--- src/rtl/mvu_weight_streamer.sv ---
// mvu_weight_streamer: holds one weight matrix in a local RAM and replays it
// NumReps times per start on an AXI-stream master feeding the MVU weight input.
// A two-entry output buffer (head + skid) absorbs the one-cycle RAM read latency
// so the stream runs at one beat per cycle when the consumer is always ready.
module mvu_weight_streamer #(
  parameter int PE      = 2,
  parameter int SIMD    = 2,
  parameter int TW      = 1,
  parameter int MatrixW = 8,
  parameter int MatrixH = 2,
  parameter int NumReps = 3,
  localparam int SF     = MatrixW / SIMD,
  localparam int NF     = MatrixH / PE,
  localparam int DEPTH  = SF * NF,
  localparam int WW     = PE * SIMD * TW,
  localparam int AW     = (DEPTH > 1) ? $clog2(DEPTH) : 1
) (
  input  logic          aclk,
  input  logic          areset,
  input  logic          cfg_we,
  input  logic [AW-1:0] cfg_addr,
  input  logic [0:WW-1] cfg_wdata,
  output logic          cfg_ready,
  input  logic          start,
  output logic          busy,
  output logic          done,
  output logic [0:WW-1] m0_axis_tdata,
  output logic          m0_axis_tvalid,
  input  logic          m0_axis_tready
);

  localparam int RW = $clog2(NumReps + 1);
  localparam logic [AW:0]   DEPTH_L    = (AW+1)'(DEPTH);
  localparam logic [AW-1:0] LAST_ADDR  = AW'(DEPTH - 1);
  localparam logic [RW-1:0] LAST_REP   = RW'(NumReps - 1);

  typedef enum logic [0:0] {
    IDLE = 1'b0,
    RUN  = 1'b1
  } state_t;

  state_t        state_r;
  state_t        state_n_s;

  logic [0:WW-1] mem_r [0:DEPTH-1];
  logic [0:WW-1] ram_q_r;
  logic [0:WW-1] tdata_r;
  logic [0:WW-1] skid_r;
  logic          tvalid_r;
  logic          skid_valid_r;
  logic          inflight_r;
  logic          rd_done_r;
  logic          busy_r;
  logic          done_r;
  logic          cfg_ready_r;
  logic [AW-1:0] rd_addr_r;
  logic [RW-1:0] rep_r;

  logic          start_acc_s;
  logic          pop_s;
  logic          issue_s;
  logic          last_s;
  logic          wr_en_s;
  logic          addr_wrap_s;
  logic          rep_last_s;
  logic [2:0]    level_s;

  // Next-state and control decode: read issue gating, last-beat detection, start acceptance.
  always_comb begin
    state_n_s   = state_r;
    start_acc_s = 1'b0;
    issue_s     = 1'b0;
    last_s      = 1'b0;
    pop_s       = tvalid_r & m0_axis_tready;
    // Buffer occupancy after this cycle's pop, plus the read already in flight.
    level_s     = {2'b00, tvalid_r} + {2'b00, skid_valid_r} + {2'b00, inflight_r} - {2'b00, pop_s};
    addr_wrap_s = (rd_addr_r == LAST_ADDR);
    rep_last_s  = (rep_r == LAST_REP);
    wr_en_s     = cfg_we && (state_r == IDLE) && ({1'b0, cfg_addr} < DEPTH_L);
    case (state_r)
      IDLE: begin
        // A start coinciding with the done pulse is deliberately dropped.
        if (start && !done_r) begin
          state_n_s   = RUN;
          start_acc_s = 1'b1;
        end else begin
          state_n_s   = IDLE;
        end
      end
      RUN: begin
        if (!rd_done_r && (level_s < 3'd2)) begin
          issue_s = 1'b1;
        end else begin
          issue_s = 1'b0;
        end
        // The final beat is the head word once every read has landed and the skid is empty.
        if (pop_s && rd_done_r && !inflight_r && !skid_valid_r) begin
          last_s    = 1'b1;
          state_n_s = IDLE;
        end else begin
          last_s    = 1'b0;
          state_n_s = RUN;
        end
      end
      default: begin
        state_n_s = IDLE;
      end
    endcase
  end

  // State register.
  always_ff @(posedge aclk or posedge areset) begin
    if (areset) begin
      state_r <= IDLE;
    end else begin
      state_r <= state_n_s;
    end
  end

  // Status flags and read-address / repetition counters.
  always_ff @(posedge aclk or posedge areset) begin
    if (areset) begin
      busy_r      <= 1'b0;
      done_r      <= 1'b0;
      cfg_ready_r <= 1'b1;
      inflight_r  <= 1'b0;
      rd_done_r   <= 1'b0;
      rd_addr_r   <= '0;
      rep_r       <= '0;
    end else begin
      done_r     <= last_s;
      inflight_r <= issue_s;
      if (start_acc_s) begin
        busy_r      <= 1'b1;
        cfg_ready_r <= 1'b0;
      end else if (last_s) begin
        busy_r      <= 1'b0;
        cfg_ready_r <= 1'b1;
      end
      if (start_acc_s) begin
        rd_addr_r <= '0;
        rep_r     <= '0;
        rd_done_r <= 1'b0;
      end else if (issue_s) begin
        if (addr_wrap_s) begin
          rd_addr_r <= '0;
          rep_r     <= rep_r + RW'(1);
          if (rep_last_s) begin
            rd_done_r <= 1'b1;
          end
        end else begin
          rd_addr_r <= rd_addr_r + AW'(1);
        end
      end
    end
  end

  // Weight RAM: config writes in IDLE, synchronous read in RUN; contents survive reset.
  always_ff @(posedge aclk) begin
    if (wr_en_s) begin
      mem_r[cfg_addr] <= cfg_wdata;
    end
    if (issue_s) begin
      ram_q_r <= mem_r[rd_addr_r];
    end
  end

  // Two-entry output buffer: head drives the stream, skid catches a read landing during a stall.
  always_ff @(posedge aclk or posedge areset) begin
    if (areset) begin
      tdata_r      <= '0;
      tvalid_r     <= 1'b0;
      skid_r       <= '0;
      skid_valid_r <= 1'b0;
    end else begin
      if (pop_s) begin
        if (skid_valid_r) begin
          tdata_r <= skid_r;
          if (inflight_r) begin
            skid_r <= ram_q_r;
          end else begin
            skid_valid_r <= 1'b0;
          end
        end else if (inflight_r) begin
          tdata_r <= ram_q_r;
        end else begin
          tvalid_r <= 1'b0;
        end
      end else if (inflight_r) begin
        if (tvalid_r) begin
          skid_r       <= ram_q_r;
          skid_valid_r <= 1'b1;
        end else begin
          tdata_r  <= ram_q_r;
          tvalid_r <= 1'b1;
        end
      end
    end
  end

  assign m0_axis_tdata  = tdata_r;
  assign m0_axis_tvalid = tvalid_r;
  assign busy           = busy_r;
  assign done           = done_r;
  assign cfg_ready      = cfg_ready_r;

endmodule

--- config.mk ---
export PLATFORM = asap7
export DESIGN_NAME = mvu_weight_streamer
export DESIGN_NICKNAME = d
export VERILOG_FILES = /design/src/rtl/mvu_weight_streamer.sv
export SDC_FILE = /design/constraint.sdc
export NUM_CORES = 1
export LEC_CHECK = 0
export BUFFER_PORTS_ARGS = -buffer_cell BUFx2_ASAP7_75t_R
export CAP_MARGIN = 20
export CORE_MARGIN = 2
export CORE_UTILIZATION = 45
export CORNER = TC
export DETAILED_ROUTE_END_ITERATION = 7
export PLACE_DENSITY = 0.76
export SLEW_MARGIN = 20
export SYNTH_ARGS = -nofsm -noshare
export SYNTH_HDL_FRONTEND = slang
export SYNTH_SLANG_ARGS = --single-unit
--- constraint.sdc ---
# times in ps, capacitances in fF
create_clock -name aclk -period 250 [get_ports aclk]
set_input_delay 0 -clock aclk [delete_from_list [all_inputs] [get_ports aclk]]
set_output_delay 0 -clock aclk [all_outputs]
set_load 1 [all_outputs]
==> results_dict.tcl, run 1 <==
set metrics [dict create \
    outcome "finished, final reports clean" \
    cts_resized 0 \
    slowest_delay_ps 77 \
    synthCells 207 \
    synth.top_cell.area_share_pct 27.1 \
    h-tree-depth 2 \
    diodes 0 \
    cts_buffers 5 \
    cts_sinks 40 \
    initial_core_util_pct 47.3 \
    p_int_uw 631 \
    viasPerCell 5.67 \
    drv_cap 0 \
    pwr-share-comb_pct 47.3 \
    cp_slowest_cell "DFFASRHQNx1" \
    synth.top_cells.by_count "INVx1 (35), AO21x1 (21), DFFASRHQNx1 (20), DFFHQNx1 (20), NAND2x1 (18)" \
    synth_seq_cells 40 \
    clockPowerShare_pct 11.1 \
    cp.arrival_ps 267 \
    rsz0062_at_grt "false" \
    dieArea_um2 141 \
    yosysWarnings 1 \
    grt_pass1_wl_um 767 \
    cp_num_buf_inv 1 \
    utilization_pct 57.3 \
    ys_seq_area_share_pct 47.9 \
    hold_class "in -> reg" \
    gp_congestion 0.521 \
    yosysMostFrequentCell "INVx1" \
    required_ps 288 \
    crit_path_start_kind "flop" \
    finalWorstSetupSlack_ps 20.9 \
    r2r-start "skid_valid_r" \
    die_w_um 11.9 \
    finalSetupViolations 0 \
    vias 1878 \
    fin_crit_ps 229 \
    fmax_ghz 4.37 \
    slew_violations 0 \
    period_share_pct 91.6 \
    ant_nets 0 \
    syn_avg_cell_area_um2 0.135 \
    crit_chain "BUFx3, AO21x1, OR2x2, NAND2x1, OA21x2" \
    place_ws_ps 29.3 \
    maxSlewHeadroom_pct 77.2 \
    initialDrtViolationCount 24 \
    cts_tree "built" \
    coreArea_um2 59.2 \
    wl_m3_um 207 \
    route.m4.wl_um 38 \
    grt_usage_pct 4.16 \
    synthDistinctLibCells 26 \
    critPathMaxFanout 8 \
    p_leak_nw 23.7 \
    wl_per_cell_um 1.34 \
    critPathKind "reg -> reg" \
    yosys-top-cells-area "DFFASRHQNx1 (27%), DFFHQNx1 (21%), AO21x1 (6.6%)" \
    holdWs_ps 2.88 \
    startpoint "skid_valid_r" \
    synthFlopType "DFFHQNx1" \
    clk_latency_ps 54 \
    fin_skew_ps 5.01 \
    async_flop_share_pct 50.0 \
    p_seq_share_pct 41.6 \
    area_delta_synth_final_pct 21.1 \
    cp_top_family "flip-flops" \
    netSwitchingPower_uw 340 \
    cts.path.max_buffers 2 \
    root_buffer "BUFx2" \
    drt-total-wl_um 442 \
    p_sw_share_pct 35.0 \
    fp-row-count 28 \
    firstDrtPassIters 3 \
    overflow 0 \
    yosys.area.top_type "DFFASRHQNx1" \
    netlist_area_um2 28.0 \
    grt_pass1_vias 1730 \
    drc 0 \
    grt_max_degree 18 \
    path_clk_slew_ps 37 \
    setup.worst_path.end_class "flop" \
    io_buffers 18 \
    fin_setup_tns_ps 0 \
    peakVddDrop_mv 6.03 \
    worst_slew_pin_slew_ps 73.0 \
    hp-start "cfg_wdata[1]" \
    ios 19 \
    p_per_area_nw_per_um2 28600 \
    place_hpwl_um 338 \
    drive_gt1_share_pct 34.2 \
    wl_m2_um 178 \
    finalHoldViolCount 0 \
    die_h_um 11.9 \
    layout.nets 285 \
]
## power by group through the flow
stage	combinational, mW	clock, mW	sequential [mW]
floorplan	0.417	0	0.403
global placement	0.434	0	0.413
detailed placement	0.440	0	0.413
CTS	0.461	0.109	0.405
global route	0.485	0.115	0.411
finish	0.459	0.108	0.404
## logic make-up after synthesis
logic type	Yosys count	share of synthesized area (%)
flops	40	47.9
compound gates	57	21.7
simple gates	60	19.6
other cells	1	0.156
buf+inv	49	10.6
## metrics by stage
stage	power [mW]	instances	instance area, um2
floorplan	0.820	226	28.8
global placement	0.847	295	31.1
detailed placement	0.853	295	31.1
CTS	0.974	330	33.8
global route	1.01	331	33.9
finish	0.971	331	33.9
## cell type report
type / instances / area (um2)
clock buffer: 7 / 0.685
clock inverter: 1 / 0.0729
fill: 292 / 25.3
inverter: 36 / 1.62
multi-input combinational: 117 / 11.6
sequential: 40 / 13.4
tap: 56 / 1.63
tie: 20 / 0.875
timing repair buffer: 54 / 4.05
## worst min-delay path, delay by kind of cell
kind / cells / cell delay (ps)
buf+inv: 3 / 54
compound gates: 1 / 21
## sequential cells by signal (all words and copies together) (netlist names)
name / count
rd_done_r: 1
rep_r: 2
skid_valid_r: 1
ram_q_r: 4
inflight_r: 1
busy: 1
m0_axis_tvalid: 1
mem_r: 16
rd_addr_r: 2
done: 1
cfg_ready: 1
state_r: 1
skid_r: 4
m0_axis_tdata: 4
## final timing paths
path,endpoint,slack (ps),depth (start not counted)
max,skid_r[2],21,5
min,mem_r[2][2],3,4
max reg2reg,skid_r[2],21,5
min reg2reg,cfg_ready,55,1
max in group asynchronous,rd_addr_r[0],181,7
min in group asynchronous,cfg_ready,13,6
## placed cells by master (no fill, tap or decap)
| cell type | instances |
|---|---|
| INVx3 | 1 |
| BUFx3 | 8 |
| TIEHIx1 | 20 |
| DFFASRHQNx1 | 20 |
| OR4x1 | 2 |
| OR3x1 | 7 |
| AO211x2 | 2 |
| INVx4 | 1 |
| AND5x1 | 2 |
| AO21x1 | 21 |
| AO32x1 | 1 |
| AND2x2 | 4 |
| AND3x1 | 3 |
| BUFx4f | 1 |
| AND4x1 | 8 |
| OR5x1 | 1 |
| NOR2x1 | 13 |
| OAI22x1 | 1 |
| INVx1 | 35 |
| DFFHQNx1 | 20 |
| BUFx2 | 51 |
| NAND2x1 | 18 |
| AOI21x1 | 5 |
| OR2x2 | 2 |
| BUFx10 | 1 |
| OAI21x1 | 4 |
| OA211x2 | 8 |
| OA21x2 | 15 |
## routing by layer
metal	global-route usage, %	share of wire (%)
M7	0	0
M6	0	0
M5	1.83	4.1
M4	1.69	8.6
M3	7.85	47
M2	9.02	40
## timing repair
action                    in CTS  in global routing
hold buffers                  27                  1
hold endpoints to repair      36                  1
setup buffers                  0                  0
(Power assumes the default switching activity.)
==> inputs of run 2 (changes only) <==
--- a/config.mk
+++ b/config.mk
@@ -12,6 +12,7 @@
 export CORNER = TC
 export DETAILED_ROUTE_END_ITERATION = 7
 export PLACE_DENSITY = 0.76
+export RECOVER_POWER = 100
 export SLEW_MARGIN = 20
 export SYNTH_ARGS = -nofsm -noshare
 export SYNTH_HDL_FRONTEND = slang
==> run 2 against run 1 <==
  * Utilization is 0.12 points lower
  * Clock power about the same
  * Largest cell class unchanged
  * Register-to-register slack lost 5 ps
==> results_dict.tcl, run 2 (synthesis results as in run 1) <==
set metrics [dict create \
    hold_class "in -> reg" \
    cts_resized 0 \
    finalWorstSetupSlack_ps 16.1 \
    crit_chain "BUFx2, AO21x1, OR2x2, NAND2x1, OA21x2" \
    slowest_delay_ps 76 \
    p_total_uw 967 \
    finalHoldViolCount 0 \
    place_hpwl_um 338 \
    firstDrtPassIters 2 \
    cts_setup_buffers 0 \
    place_ws_ps 29.3 \
    cts.path.max_buffers 2 \
    fmax_ghz 4.28 \
    worst_slew_pin_slew_ps 73.1 \
    coreArea_um2 59.2 \
    overflow 0 \
    diodes 0 \
    clk_latency_ps 54 \
    fin_setup_tns_ps 0 \
    ant_nets 0 \
    maxSlewHeadroom_pct 77.2 \
    top_register "mem_r" \
    drc 0 \
    rsz0062_at_grt "false" \
    setup.worst_path.end_class "flop" \
    finalSetupViolations 0 \
    cts_tree "built" \
    peakVddDrop_mv 6.00 \
    p_leak_nw 23.5 \
    drt-total-wl_um 444 \
    initialDrtViolationCount 30 \
    die_h_um 11.9 \
    viasPerCell 5.72 \
    period_share_pct 93.5 \
    root_buffer "BUFx2" \
    die_w_um 11.9 \
    critPathKind "reg -> reg" \
    grt_usage_pct 4.16 \
    cts_sinks 40 \
    outcome "finished, final reports clean" \
    dieArea_um2 141 \
    grt_max_degree 18 \
    path_clk_slew_ps 37 \
    cts_hold_buf 27 \
    cp_num_buf_inv 1 \
    ios 19 \
    required_ps 288 \
    p_per_area_nw_per_um2 28600 \
    layout.nets 285 \
    layout_common_cells "BUFx2 (56), INVx1 (35), AO21x1 (21)" \
    vias 1894 \
    cp.arrival_ps 271 \
    cts_buffers 5 \
    wl_per_cell_um 1.34 \
    largest_reg_flops 16 \
    crit_path_start_kind "flop" \
    drive_gt1_share_pct 34.2 \
    io_buffers 18 \
    initial_core_util_pct 47.3 \
    final_common_cell "BUFx2" \
    critPathMaxFanout 8 \
    drv_cap 0 \
    fin_crit_ps 234 \
    grt_pass1_vias 1730 \
    grt_pass1_wl_um 767 \
    holdWs_ps 2.19 \
    slew_violations 0 \
    fin_skew_ps 5.00 \
    cp_top_family "flip-flops" \
    fp-row-count 28 \
    h-tree-depth 2 \
    cp_slowest_cell "DFFASRHQNx1" \
    gp_congestion 0.521 \
    area_delta_synth_final_pct 20.9 \
]
## run 2: changes by cell type in the layout (fill, tap and decap cells not counted)
cell	delta
BUFx3	-5
BUFx2	+5
## run 2: path summary, 6_finish.rpt
kind                       slack [ps]     endpoint  cells past startpoint    startpoint
setup / recovery                   16    skid_r[2]                      5  skid_valid_r
hold / removal                      2  mem_r[2][2]                      4  cfg_wdata[1]
setup reg to reg                   16    skid_r[2]                      5  skid_valid_r
hold reg to reg                    55    cfg_ready                      1     cfg_ready
max in group asynchronous         182    skid_r[2]                      7        areset
min in group asynchronous          12    cfg_ready                      6        areset
## run 2: area by class of cell
type	instances	area [um2]
Clock inverter	1	0.0729
Tie cell	20	0.875
Timing Repair Buffer	54	3.98
Inverter	36	1.62
Sequential cell	40	13.4
Multi-Input combinational cell	117	11.6
Fill cell	290	25.4
Tap cell	56	1.63
Clock buffer	7	0.685
## run 2: power by group
| group | internal, mW | leakage (nW) | total, mW | switching (mW) |
|---|---|---|---|---|
| Combinational | 0.243 | 14.4 | 0.455 | 0.212 |
| Clock | 0.0460 | 0.861 | 0.108 | 0.0620 |
| Sequential | 0.338 | 8.20 | 0.404 | 0.0662 |
| Total | 0.627 | 23.5 | 0.967 | 0.340 |
## run 2: tightest hold or removal path, stage by stage
cell	delay (ps)
BUFx2	15
BUFx2	18
BUFx2	20
AO21x1	21
## run 2: layer usage
layer	global-route usage (%)	vias to the layer above	wire [um]
M7	0	-	0
M6	0	0	0
M5	1.83	0	17
M4	1.69	16	39
M3	7.85	61	209
M2	9.02	1024	177
M1	-	793	-
## run 2: per-stage QoR
| stage | utilization (%) | std cells | cell area [um2] |
|---|---|---|---|
| 6_report | 57.2 | 331 | 33.8 |
| 3_5_place_dp | 52.6 | 295 | 31.1 |
| 4_1_cts | 57.2 | 330 | 33.8 |
| 2_1_floorplan | - | 226 | 28.8 |
| 5_1_grt | 57.2 | 331 | 33.8 |
| 3_3_place_gp | 52.6 | 295 | 31.1 |
==> inputs of run 3 (changes only) <==
--- a/config.mk
+++ b/config.mk
@@ -5,13 +5,14 @@
 export SDC_FILE = /design/constraint.sdc
 export NUM_CORES = 1
 export LEC_CHECK = 0
+export ABC_AREA = 1
 export BUFFER_PORTS_ARGS = -buffer_cell BUFx2_ASAP7_75t_R
 export CAP_MARGIN = 20
 export CORE_MARGIN = 2
-export CORE_UTILIZATION = 45
+export CORE_UTILIZATION = 40
 export CORNER = TC
 export DETAILED_ROUTE_END_ITERATION = 7
-export PLACE_DENSITY = 0.76
+export PLACE_DENSITY = 0.7
 export RECOVER_POWER = 100
 export SLEW_MARGIN = 20
 export SYNTH_ARGS = -nofsm -noshare
==> run 3 against run 2 <==
  * Area after synthesis is 9.5% higher
  * Die area grew 15%
  * Count of clock-buffer cells in the layout shrank 2
  * Sequential cell count unchanged
  * Critical endpoint is now skid_r[1]
  * Largest cell class is now multi-input combinational cells
==> results_dict.tcl, run 3 <==
set metrics [dict create \
    grt_pass1_wl_um 822 \
    synth.top_cells.by_count "NAND2x1 (38), INVx1 (27), DFFASRHQNx1 (20), DFFHQNx1 (20), OAI21x1 (20)" \
    initialDrtViolationCount 52 \
    cp_top_family "flip-flops" \
    top_register "mem_r" \
    h-tree-depth 2 \
    yosysMostFrequentCell "NAND2x1" \
    synthDistinctLibCells 28 \
    peakVddDrop_mv 5.75 \
    die_w_um 12.8 \
    synth_seq_cells 40 \
    viasPerCell 5.57 \
    startpoint "m0_axis_tvalid" \
    fmax_ghz 4.25 \
    ant_nets 0 \
    die_h_um 12.8 \
    initial_core_util_pct 42.1 \
    slew_violations 0 \
    diodes 0 \
    root_buffer "BUFx2" \
    io_buffers 18 \
    critPathKind "reg -> reg" \
    firstDrtPassIters 3 \
    r2r_cells 5 \
    required_ps 290 \
    setup.worst_path.end_class "flop" \
    holdWs_ps 1.08 \
    maxSlewHeadroom_pct 73.1 \
    worst_slew_pin_slew_ps 86.1 \
    final_common_cell "BUFx2" \
    area_delta_synth_final_pct 19.4 \
    cp_common_cell "NAND2x1" \
    yosys.area.top_type "DFFASRHQNx1" \
    drive_gt1_share_pct 31.6 \
    crit_path_start_kind "flop" \
    finalSetupViolations 0 \
    cp_slowest_cell "DFFASRHQNx1" \
    vias 1966 \
    drv_cap 0 \
    fin_crit_ps 235 \
    layout.nets 301 \
    endpoint "skid_r[1]" \
    synth.top_cell.area_share_pct 24.7 \
    slowest_delay_ps 92 \
    yosys-top-cells-area "DFFASRHQNx1 (25%), DFFHQNx1 (19%), NAND2x1 (11%)" \
    cp.arrival_ps 275 \
    fp-row-count 31 \
    netlist_area_um2 30.6 \
    cts_sinks 40 \
    synthFlopType "DFFHQNx1" \
    crit_chain "INVx4, NAND2x1, AO21x1, NAND2x1, OA21x2" \
    grt_usage_pct 3.73 \
    clk_latency_ps 55 \
    coreArea_um2 72.8 \
    worst-path-stages 5 \
    cts.path.max_buffers 2 \
    finalHoldViolCount 0 \
    overflow 0 \
    p_leak_nw 24.4 \
    largest_reg_flops 16 \
    critPathMaxFanout 9 \
    layout_common_cells "BUFx2 (52), NAND2x1 (39), INVx1 (27)" \
    place_hpwl_um 374 \
    grt_max_degree 14 \
    reg2reg_slack_ps 15 \
    yosysWarnings 1 \
    gp_congestion 0.540 \
    fin_skew_ps 5.20 \
    rsz0062_at_grt "false" \
    dieArea_um2 163 \
    cp_num_buf_inv 1 \
    synthCells 221 \
    r2r-end "skid_r[1]" \
    ios 19 \
    cts_resized 0 \
    drt-total-wl_um 478 \
    path_clk_slew_ps 39 \
    period_share_pct 94.2 \
    fin_setup_tns_ps 0 \
    drc 0 \
    syn_avg_cell_area_um2 0.139 \
    p_total_mw 1.04 \
    hold_class "in -> reg" \
    cts_tree "built" \
    outcome "finished, final reports clean" \
    ys_seq_area_share_pct 43.8 \
    wl_per_cell_um 1.35 \
    r2r-start "m0_axis_tvalid" \
    grt_pass1_vias 1857 \
    cts_buffers 5 \
    p_per_area_nw_per_um2 28500 \
    async_flop_share_pct 50.0 \
]
[run 3: changes by cell type in the layout (fill, tap and decap cells not counted), sizes merged, moves of 7 or more]
cell    change
AND2        +8
AND4        -7
AO21        -9
AOI211      +8
NAND2      +22
NOR2        +9
OA211       -8
OAI21      +16
[run 3: layout make-up]
| type | instances | area (um2) |
|---|---|---|
| Fill cell | 416 | 36.2 |
| Multi-Input combinational cell | 142 | 14.7 |
| Sequential cell | 40 | 13.4 |
| Timing Repair Buffer | 52 | 3.86 |
| Tap cell | 62 | 1.81 |
| Inverter | 29 | 1.33 |
| Tie cell | 20 | 0.875 |
| Clock buffer | 5 | 0.365 |
| Clock inverter | 3 | 0.219 |
[run 3: logic make-up (layout without fill, tap and decap cells)]
group           Yosys count  count (layout)  synth area share, %
buf+inv                  38              89                 7.66
compound gates           60              60                 22.9
xor+xnor                  1               1                0.523
flops                    40              40                 43.8
simple gates             81              81                 25.0
other cells               1              20                0.143
[run 3: worst min-delay path by stage]
stage,start,to,slack [ps],cells after the start
floorplan,cfg_wdata[0],mem_r[0][3],9,2
CTS,cfg_wdata[3],mem_r[1][0],0.2,5
global placement,areset,m0_axis_tdata[3],21,2
global route,cfg_wdata[3],mem_r[1][0],0.9,5
detailed placement,areset,m0_axis_tdata[3],21,2
finish,cfg_wdata[3],mem_r[1][0],1,5
[run 3: what timing repair did]
action                                  in CTS  in global routing
setup buffers                                0                  0
endpoints found under the setup margin       0                  0
hold endpoints to repair                    37                  1
hold buffers                                25                  1
[run 3: report_power, final]
group	internal (mW)	switching, mW	leakage, nW
Combinational	0.237	0.301	15.7
Sequential	0.341	0.0719	8.12
Clock	0.0255	0.0659	0.571
[run 3: stage by stage]
stage | utilization [%] | std cells | setup WS (ps) | cell area, um2
after floorplan | - | 240 | 37.0 | 31.5
after global placement | 47.1 | 319 | 22.9 | 34.3
after detailed placement | 47.1 | 319 | 18.8 | 34.3
after CTS | 50.4 | 352 | 12.7 | 36.7
after global routing | 50.3 | 353 | 5.80 | 36.6
final | 50.3 | 353 | 14.5 | 36.6
[run 3: layer usage]
layer | GRT usage, % | share of wire [%] | routed length (um)
M7 | 0 | 0 | 0
M6 | 0 | 0 | 0
M5 | 0.915 | 1.7 | 8
M4 | 1.57 | 7.9 | 38
M3 | 7.55 | 49 | 236
M2 | 8.11 | 41 | 194
[run 3: worst min-delay path: stages]
cell     delay, ps
BUFx2           15
BUFx2           17
BUFx2           19
INVx1           15
OAI21x1         10
